--- src/rtl/regfile_pkg.sv ---
// regfile_pkg: shared defaults and scrub state encoding for the multiport register file
package regfile_pkg;
  localparam int DATA_W_DEF = 6;
  localparam int ADDR_W_DEF = 6;
  localparam int DEPTH_DEF = 63;
  localparam int NUM_RD_DEF = 2;
  typedef enum logic {IDLE, CLEAR} scrub_state_e;
endpackage

--- src/rtl/regfile_clr_seq.sv ---
// regfile_clr_seq: walks addresses 1..DEPTH zeroing one register per cycle
module regfile_clr_seq import regfile_pkg::*; #(
  parameter int ADDR_W = ADDR_W_DEF,
  parameter int DEPTH = DEPTH_DEF
) (
  input  logic              clk,
  input  logic              reset,
  input  logic              clr_req,
  output logic              clr_busy,
  output logic              clr_we,
  output logic [ADDR_W-1:0] clr_addr
);
  localparam logic [ADDR_W-1:0] LAST = ADDR_W'(DEPTH);
  localparam logic [ADDR_W-1:0] ONE = ADDR_W'(1);
  scrub_state_e state_q, state_d;
  logic [ADDR_W-1:0] ptr_q, ptr_d;
  always_comb begin
    state_d = state_q;
    ptr_d = ptr_q;
    if (state_q == IDLE && clr_req) begin
      state_d = CLEAR;
      ptr_d = ONE;
    end else if (state_q == CLEAR) begin
      state_d = (ptr_q == LAST) ? IDLE : CLEAR;
      ptr_d = (ptr_q == LAST) ? ptr_q : ptr_q + ONE;
    end
  end
  always_ff @(posedge clk or posedge reset) begin
    if (reset) begin
      state_q <= IDLE;
      ptr_q <= '0;
    end else begin
      state_q <= state_d;
      ptr_q <= ptr_d;
    end
  end
  assign clr_busy = state_q == CLEAR;
  assign clr_we = clr_busy;
  assign clr_addr = ptr_q;
endmodule

--- src/rtl/regfile_multiport.sv ---
// regfile_multiport: 1W/NUM_RD-R register file with write-first bypass, range check and scrub
module regfile_multiport import regfile_pkg::*; #(
  parameter int DATA_W = DATA_W_DEF,
  parameter int ADDR_W = ADDR_W_DEF,
  parameter int DEPTH = DEPTH_DEF,
  parameter int NUM_RD = NUM_RD_DEF
) (
  input  logic                     clk,
  input  logic                     reset,
  input  logic                     wr_en,
  input  logic [ADDR_W-1:0]        wr_addr,
  input  logic [DATA_W-1:0]        wr_data,
  input  logic [NUM_RD*ADDR_W-1:0] rd_addr,
  output logic [NUM_RD*DATA_W-1:0] rd_data,
  input  logic                     clr_req,
  output logic                     clr_busy,
  output logic                     addr_err
);
  localparam logic [ADDR_W-1:0] LAST = ADDR_W'(DEPTH);
  logic [DATA_W-1:0] mem_q [1:DEPTH];
  logic [DATA_W-1:0] mem_d [1:DEPTH];
  logic clr_we, wr_oob, wr_ok, addr_err_q, addr_err_d;
  logic [ADDR_W-1:0] clr_addr;
  logic [NUM_RD-1:0] rd_oob;
  regfile_clr_seq #(.ADDR_W(ADDR_W), .DEPTH(DEPTH)) u_clr (
    .clk(clk), .reset(reset), .clr_req(clr_req),
    .clr_busy(clr_busy), .clr_we(clr_we), .clr_addr(clr_addr)
  );
  assign wr_oob = wr_en && wr_addr > LAST;
  // address 0 is a hardwired zero, so writes to it vanish silently
  assign wr_ok = wr_en && wr_addr != '0 && !wr_oob && !clr_busy;
  always_comb begin
    mem_d = mem_q;
    if (clr_we) mem_d[clr_addr] = '0;
    else if (wr_ok) mem_d[wr_addr] = wr_data;
  end
  assign addr_err_d = wr_oob | (|rd_oob);
  always_ff @(posedge clk or posedge reset) begin
    if (reset) begin
      mem_q <= '{default: '0};
      addr_err_q <= 1'b0;
    end else begin
      mem_q <= mem_d;
      addr_err_q <= addr_err_d;
    end
  end
  assign addr_err = addr_err_q;
  for (genvar k = 0; k < NUM_RD; k++) begin : g_rd
    logic [ADDR_W-1:0] a;
    logic [DATA_W-1:0] rd_q, rd_d;
    assign a = rd_addr[k*ADDR_W +: ADDR_W];
    assign rd_oob[k] = a > LAST;
    always_comb rd_d = (clr_busy || rd_oob[k] || a == '0) ? '0 :
                       (wr_ok && a == wr_addr) ? wr_data : mem_q[a];
    always_ff @(posedge clk or posedge reset) begin
      if (reset) rd_q <= '0;
      else rd_q <= rd_d;
    end
    assign rd_data[k*DATA_W +: DATA_W] = rd_q;
  end
endmodule
--- config.mk ---
export PLATFORM = ihp-sg13g2
export DESIGN_NAME = regfile_multiport
export DESIGN_NICKNAME = d
export VERILOG_FILES = /design/src/rtl/regfile_pkg.sv /design/src/rtl/regfile_clr_seq.sv /design/src/rtl/regfile_multiport.sv
export SDC_FILE = /design/constraint.sdc
export NUM_CORES = 1
export LEC_CHECK = 0
export ABC_AREA = 1
export ABC_CLOCK_PERIOD_IN_PS = 8100
export BUFFER_PORTS_ARGS = -buffer_cell sg13g2_buf_4
export CAP_MARGIN = 25
export CORE_ASPECT_RATIO = 1.25
export CORE_MARGIN = 22
export CORE_UTILIZATION = 57
export CTS_CLUSTER_SIZE = 4
export DETAILED_ROUTE_END_ITERATION = 16
export GPL_TIMING_DRIVEN = 0
export PLACE_DENSITY_LB_ADDON = 0.08
export SYNTH_ARGS = -nofsm -noshare
export SYNTH_HDL_FRONTEND = slang
export SYNTH_SLANG_ARGS = --single-unit
--- constraint.sdc ---
create_clock -name clk -period 8.1 [get_ports clk]
set_input_delay 1.215 -clock clk [delete_from_list [all_inputs] [get_ports clk]]
set_output_delay 1.215 -clock clk [all_outputs]
set_load 0.005 [all_outputs]
==> results.py, run 1 <==
metrics = {
    "pwr": {
        "peakVddDrop_mv": 3.64,
        "leakagePower_nw": 2060,
        "seqPwrFrac": 0.421,
        "power.share.clock": 0.385,
        "p_per_area_mw_per_mm2": 150,
        "p_switching_mw": 2.17,
        "comb_power_share": 0.193,
        "swShare": 0.265,
        "internal_power_mw": 6.03,
    },
    "cells_and_area": {
        "fill_cells": 4073,
        "final_area_mm2": 0.0546,
        "drive_above_1_share": 0.140,
        "diodes": 0,
        "layout_common_cells": "928 x nand2_1, 531 x o21ai_1, 397 x dfrbpq_1, 296 x buf_1, 291 x inv_1",
        "register_area_mm2": 0.0194,
        "fin_cells": 3881,
        "area_growth_syn_to_layout_pct": 17.2,
        "layout_commonest_cell": "nand2_1",
        "final_nets": 3897,
        "multi_input_area_mm2": 0.0206,
        "fin_util": 0.673,
    },
    "sta": {
        "worst_slew_pin_slew_ns": 0.617,
        "setup_violations": 0,
        "final_hold_viol_count": 0,
        "fin_crit_ns": 4.19,
        "finalCritPeriodShare": 0.518,
        "fin_setup_tns_ns": 0,
        "max-slew-margin-rel": 0.754,
        "maxSlewViolCount": 0,
        "grt_setup_unrepaired": "no",
        "skew_ns": 0.0141,
        "max_freq_mhz": 238,
        "drv_fanout": 1,
        "layout_setup_ws_ns": 3.91,
    },
    "synth": {
        "syn_area_mm2": 0.0466,
        "yosysWarnings": 1,
        "postSynthAreaPerCell_um2": 13.4,
        "mappedNetlistNets": 3506,
        "yosys.cell_types.count": 33,
        "syn_inst": 3478,
        "ys_seq_area_frac": 0.418,
        "synth_seq_cells": 397,
    },
    "clock_network": {
        "cts_setup_buffers": 0,
        "post_cts_resized": 0,
        "clock_latency_ns": 0.35,
        "cts_inserted_buffers": 117,
        "clock_path_buffers": 3,
        "clk_pin_slew_ns": 0.02,
        "htree_levels": 4,
        "holdBufCountCts": 0,
        "root_buffer": "buf_16",
        "cts_tree": "done",
        "clock_sinks": 397,
    },
    "die": {
        "start_util": 0.574,
        "coreArea_mm2": 0.0811,
        "tap_cells": 0,
        "io_pins": 42,
        "die_area_mm2": 0.109,
        "die_y_um": 364,
        "die_w_um": 300,
        "rows": 84,
    },
    "worst_setup_path": {
        "crit_family": "buffers and inverters",
        "timing.critical_path.cells": "buf_4 -> buf_16 -> buf_1 -> inv_8 -> nor2_2 -> buf_8 -> buf_1 -> buf_8 -> buf_1 -> buf_8 -> buf_1 -> a21oi_1 -> nand3_1 -> nand3_1 -> nand3_1 -> nand3_1 -> a21oi_1",
        "path_class": "primary input to flip-flop",
        "critical-path-max-stage-delay_ns": 0.45,
        "critPathLaunchType": "primary input",
        "crit_path_end_kind": "flip-flop",
        "cp_max_fo": 8,
        "slowest_stage": "buf_1",
        "cp_num_buf_inv": 10,
        "required_ns": 8.31,
        "cp.arrival_ns": 4.41,
    },
    "job": {
        "cap_violations": 0,
    },
    "placed_design": {
        "dpl-instance-area_mm2": 0.0487,
        "gp_congestion": 0.682,
        "dp_hpwl_um": 154000,
        "io_buffers": 23,
        "post-place-ws_ns": 3.80,
        "dp.cells": 3750,
    },
    "routing": {
        "wl_metal2_um": 65200,
        "wl_metal4_um": 48200,
        "vias": 30835,
        "top_layer": "Metal5",
        "drcViolationCount": 0,
        "wl_um": 197000,
        "firstDrtPassIters": 7,
        "vias_per_cell": 7.95,
        "first_iter_violations": 4808,
        "wl_per_cell_um": 50.8,
        "wl_metal3_um": 75600,
        "ant_nets": 0,
    },
    "global_route": {
        "grt-ovfl-total": 0,
        "grt_start_max_net_pins": 17,
        "grt_pass1_vias": 26946,
        "grt_first_pass_wirelength_um": 261000,
        "antenna_found_initial": 0,
        "grt_usage": 0.231,
    },
    "hold_path": {
        "min_path_type": "flip-flop to flip-flop",
    },
    "run_status": {
        "status": "finished with violations",
        "failed_checks": "max-fanout violations",
    },
}
area by class of cell:
type | count | share of cell area
multi-input cells | 2436 | 0.378
flip-flops and latches | 397 | 0.356
clock buffers | 129 | 0.107
plain buffers | 315 | 0.0832
repair buffers | 272 | 0.0392
inverters | 329 | 0.0362
clock inverters | 2 | 0.000233
tie cells | 1 | 0.000133
kinds of logic (layout without fill, tap and decap cells):
| group | Yosys count | after routing | share of synthesized area |
|---|---|---|---|
| simple gates | 1571 | 1571 | 0.265 |
| compound gates | 858 | 858 | 0.175 |
| buf+inv | 644 | 1047 | 0.140 |
| flops | 397 | 397 | 0.418 |
| xor+xnor | 7 | 7 | 0.00218 |
| other cells | 1 | 1 | 0.000156 |
per-stage QoR:
| stage | hold slack (ns) | total power [mW] |
|---|---|---|
| after detailed placement | 0.282 | 4.93 |
| after global placement | 0.278 | 4.84 |
| after CTS | 0.289 | 8.07 |
| final | 0.288 | 8.21 |
| after global routing | 0.301 | 8.33 |
| after floorplan | 0.266 | 4.30 |
final timing paths:
| path | startpoint | end | slack, ns | depth (start not counted) |
|---|---|---|---|---|
| worst max-delay path | rd_addr[0] | g_rd[0].rd_q[3]$_DFF_PP0_ | 3.91 | 17 |
| worst min-delay path | mem_q[198]$_DFFE_PP0P_ | mem_q[198]$_DFFE_PP0P_ | 0.29 | 2 |
| worst max register to register | u_clr.clr_busy$_DFF_PP0_ | mem_q[1]$_DFFE_PP0P_ | 5.87 | 12 |
| worst min register to register | mem_q[198]$_DFFE_PP0P_ | mem_q[198]$_DFFE_PP0P_ | 0.29 | 2 |
| max in group asynchronous | reset | mem_q[199]$_DFFE_PP0P_ | 5.53 | 8 |
| min in group asynchronous | reset | mem_q[278]$_DFFE_PP0P_ | 1.65 | 4 |
registers in the layout, indices dropped and copies added, names as in the netlist:
signal and cells:
u_clr.clr_addr 6, u_clr.clr_busy 1, g_rd.rd_q 12, mem_q 378
tightest hold or removal path: stages (launching register included):
cell and delay (ns):
dfrbpq_1 0.17, nand2_1 0.04, o21ai_1 0.04
routing by layer:
metal / vias to the layer above / track usage
Metal4: 1057 / 0.137
Metal2: 13840 / 0.467
Metal3: 3578 / 0.338
Metal5: - / 0.00754
Metal1: 12360 / -
Yosys cell counts (all sizes together):
| cell | count | share of area |
|---|---|---|
| xor2 | 5 | 0.0016 |
| nand2 | 951 | 0.15 |
| nor3 | 105 | 0.022 |
| inv | 329 | 0.042 |
| a22oi | 67 | 0.016 |
| tielo | 1 | 0.00016 |
| a221oi | 3 | 0.00094 |
| a21o | 30 | 0.0083 |
| dfrbpq | 397 | 0.42 |
| nand2b | 47 | 0.0092 |
| and3 | 2 | 0.00055 |
| nor2 | 252 | 0.041 |
| nand4 | 5 | 0.0012 |
| nor2b | 26 | 0.0051 |
| buf | 315 | 0.097 |
| xnor2 | 2 | 0.00062 |
| nor4 | 2 | 0.00047 |
| a21oi | 227 | 0.047 |
| nand3 | 181 | 0.035 |
| o21ai | 531 | 0.10 |
power groups by stage:
stage | combinational, mW | sequential [mW] | clock [mW]
floorplan | 0.891 | 3.41 | 0
global placement | 1.35 | 3.49 | 0
detailed placement | 1.48 | 3.46 | 0
CTS | 1.49 | 3.45 | 3.13
global route | 1.64 | 3.48 | 3.22
finish | 1.59 | 3.46 | 3.16
(Power assumes the default switching activity.)
==> run 2: changes to the inputs <==
Settings changed: ABC_CLOCK_PERIOD_IN_PS 8100 to 4200, CORE_UTILIZATION 57 to 63.
Clock period 8.1 ns to 4.2 ns, I/O delays scaled along.
==> run 2 against run 1 <==
  * The flow still finishes with violations (max-fanout violations)
  * Cell area about the same
  * Die area down 8.3%
  * Non-clock buffer count down 2
  * Combinational power up 92%
  * Hold slack better by 0.0021 ns
  * Sequential share of layout area about the same
  * Critical endpoint unchanged
==> results.py, run 2 (same netlist as run 1, synthesis figures left out) <==
metrics = {
    "pwr": {
        "power_mw": 15.8,
        "leakagePower_nw": 1610,
        "p_per_area_mw_per_mm2": 290,
        "peakVddDrop_mv": 5.17,
    },
    "die": {
        "die_area_mm2": 0.0999,
        "tap_cells": 0,
        "start_util": 0.634,
        "die_w_um": 287,
        "coreArea_mm2": 0.0734,
        "die_y_um": 348,
        "io_pins": 42,
        "rows": 80,
    },
    "routing": {
        "wl_um": 195000,
        "ant_nets": 0,
        "vias": 30843,
        "wl_per_cell_um": 50.2,
        "firstDrtPassIters": 10,
        "drcViolationCount": 0,
        "vias_per_cell": 7.95,
        "first_iter_violations": 5158,
    },
    "cells_and_area": {
        "layout_common_cells": "928 x nand2_1, 531 x o21ai_1, 397 x dfrbpq_1, 294 x buf_1, 291 x inv_1",
        "regMostFlops": "mem_q",
        "area_growth_syn_to_layout_pct": 17.2,
        "layout_commonest_cell": "nand2_1",
        "final_nets": 3895,
        "diodes": 0,
        "final_area_mm2": 0.0546,
        "largest_reg_flops": 378,
        "fill_cells": 3309,
        "drive_above_1_share": 0.140,
    },
    "placed_design": {
        "gp_congestion": 0.695,
        "post-place-ws_ns": 0.564,
        "dpl-instance-area_mm2": 0.0487,
        "io_buffers": 23,
        "dp_hpwl_um": 151000,
    },
    "worst_setup_path": {
        "path_class": "primary input to flip-flop",
        "cp.arrival_ns": 3.71,
        "cp_num_cells": 18,
        "required_ns": 4.38,
        "cp_num_buf_inv": 10,
        "critPathLaunchType": "primary input",
        "crit_path_end_kind": "flip-flop",
        "cp_max_fo": 8,
        "critical-path-max-stage-delay_ns": 0.38,
        "timing.critical_path.cells": "buf_4 -> buf_16 -> buf_1 -> inv_8 -> nor2_2 -> buf_8 -> buf_1 -> buf_8 -> buf_1 -> buf_8 -> buf_1 -> nand2_1 -> nand3_1 -> nor2b_1 -> nor2_1 -> nor2_1 -> nand3_1 -> a21oi_1",
        "slowest_stage": "buf_1",
        "r2r_cells": 11,
        "crit_family": "buffers and inverters",
        "cpMostUsedCell": "buf_1",
    },
    "clock_network": {
        "htree_levels": 4,
        "root_buffer": "buf_16",
        "clock_path_buffers": 3,
        "clock_latency_ns": 0.36,
        "cts_tree": "done",
        "clk_pin_slew_ns": 0.02,
        "clock_sinks": 397,
        "cts_setup_buffers": 0,
        "holdBufCountCts": 0,
        "post_cts_resized": 0,
        "cts_inserted_buffers": 117,
    },
    "sta": {
        "worst_slew_pin_slew_ns": 0.707,
        "fin_setup_tns_ns": 0,
        "grt_setup_unrepaired": "no",
        "finalCritPeriodShare": 0.840,
        "fin_crit_ns": 3.53,
        "setup_violations": 0,
        "max_freq_mhz": 284,
        "max-slew-margin-rel": 0.718,
        "skew_ns": 0.0257,
        "final_hold_viol_count": 0,
        "layout_setup_ws_ns": 0.674,
        "drv_fanout": 1,
        "maxSlewViolCount": 0,
    },
    "run_status": {
        "status": "finished with violations",
        "failed_checks": "max-fanout violations",
    },
    "global_route": {
        "antenna_found_initial": 0,
        "grt_pass1_vias": 27124,
        "grt_start_max_net_pins": 17,
        "grt-ovfl-total": 0,
        "grt_first_pass_wirelength_um": 259000,
        "grt_usage": 0.250,
    },
    "job": {
        "cap_violations": 0,
    },
    "hold_path": {
        "min_path_type": "flip-flop to flip-flop",
        "hold_depth": 2,
    },
}
[run 2: cell types whose count changed in the layout (fill, tap and decap cells not counted)]
cell and change:
buf_1 -2, inv_2 -1, inv_4 +1
[run 2: routing by layer]
layer / share of wire / wire [µm] / global-route usage / up-vias
Metal2: 0.33 / 63600 / 0.500 / 13798
Metal5: 0.042 / 8090 / 0.0103 / -
Metal1: - / - / - / 12332
Metal3: 0.37 / 71600 / 0.351 / 3696
Metal4: 0.26 / 51300 / 0.168 / 1017
[run 2: worst paths after layout]
check | slack [ns] | start | end
max | 0.67 | rd_addr[0] | g_rd[0].rd_q[3]$_DFF_PP0_
min | 0.29 | mem_q[100]$_DFFE_PP0P_ | mem_q[100]$_DFFE_PP0P_
max reg2reg | 2.03 | u_clr.clr_busy$_DFF_PP0_ | mem_q[81]$_DFFE_PP0P_
min reg2reg | 0.29 | mem_q[100]$_DFFE_PP0P_ | mem_q[100]$_DFFE_PP0P_
max in group asynchronous | 2.08 | reset | g_rd[1].rd_q[5]$_DFF_PP0_
min in group asynchronous | 0.95 | reset | mem_q[371]$_DFFE_PP0P_
[run 2: power by group]
group	internal (mW)	switching, mW	total, mW
Clock	4.44	1.65	6.09
Sequential	6.28	0.404	6.69
Combinational	0.917	2.13	3.05
Total	11.6	4.18	15.8
[run 2: area by class of cell]
class                   instances  area (µm²)  area share
repair buffers                270        2130      0.0390
clock inverters                 2        12.7    0.000233
flip-flops and latches        397       19400       0.356
tie cells                       1        7.26    0.000133
inverters                     329        1980      0.0363
plain buffers                 315        4540      0.0832
multi-input cells            2436       20600       0.378
clock buffers                 129        5850       0.107
[run 2: worst reg2reg max path: stages (launching register included)]
cell,delay (ns)
dfrbpq_1,0.19
buf_8,0.10
inv_1,0.04
buf_4,0.10
buf_1,0.29
buf_4,0.20
buf_1,0.17
buf_2,0.18
buf_1,0.35
a21o_1,0.20
buf_2,0.15
o21ai_1,0.09
[run 2: metrics by stage]
stage / std cells / hold slack, ns / utilization
final: 3879 / 0.290 / 0.743
after floorplan: 3478 / 0.266 / -
after detailed placement: 3748 / 0.281 / 0.663
after CTS: 3879 / 0.289 / 0.743
after global routing: 3879 / 0.298 / 0.743
after global placement: 3501 / 0.279 / 0.639
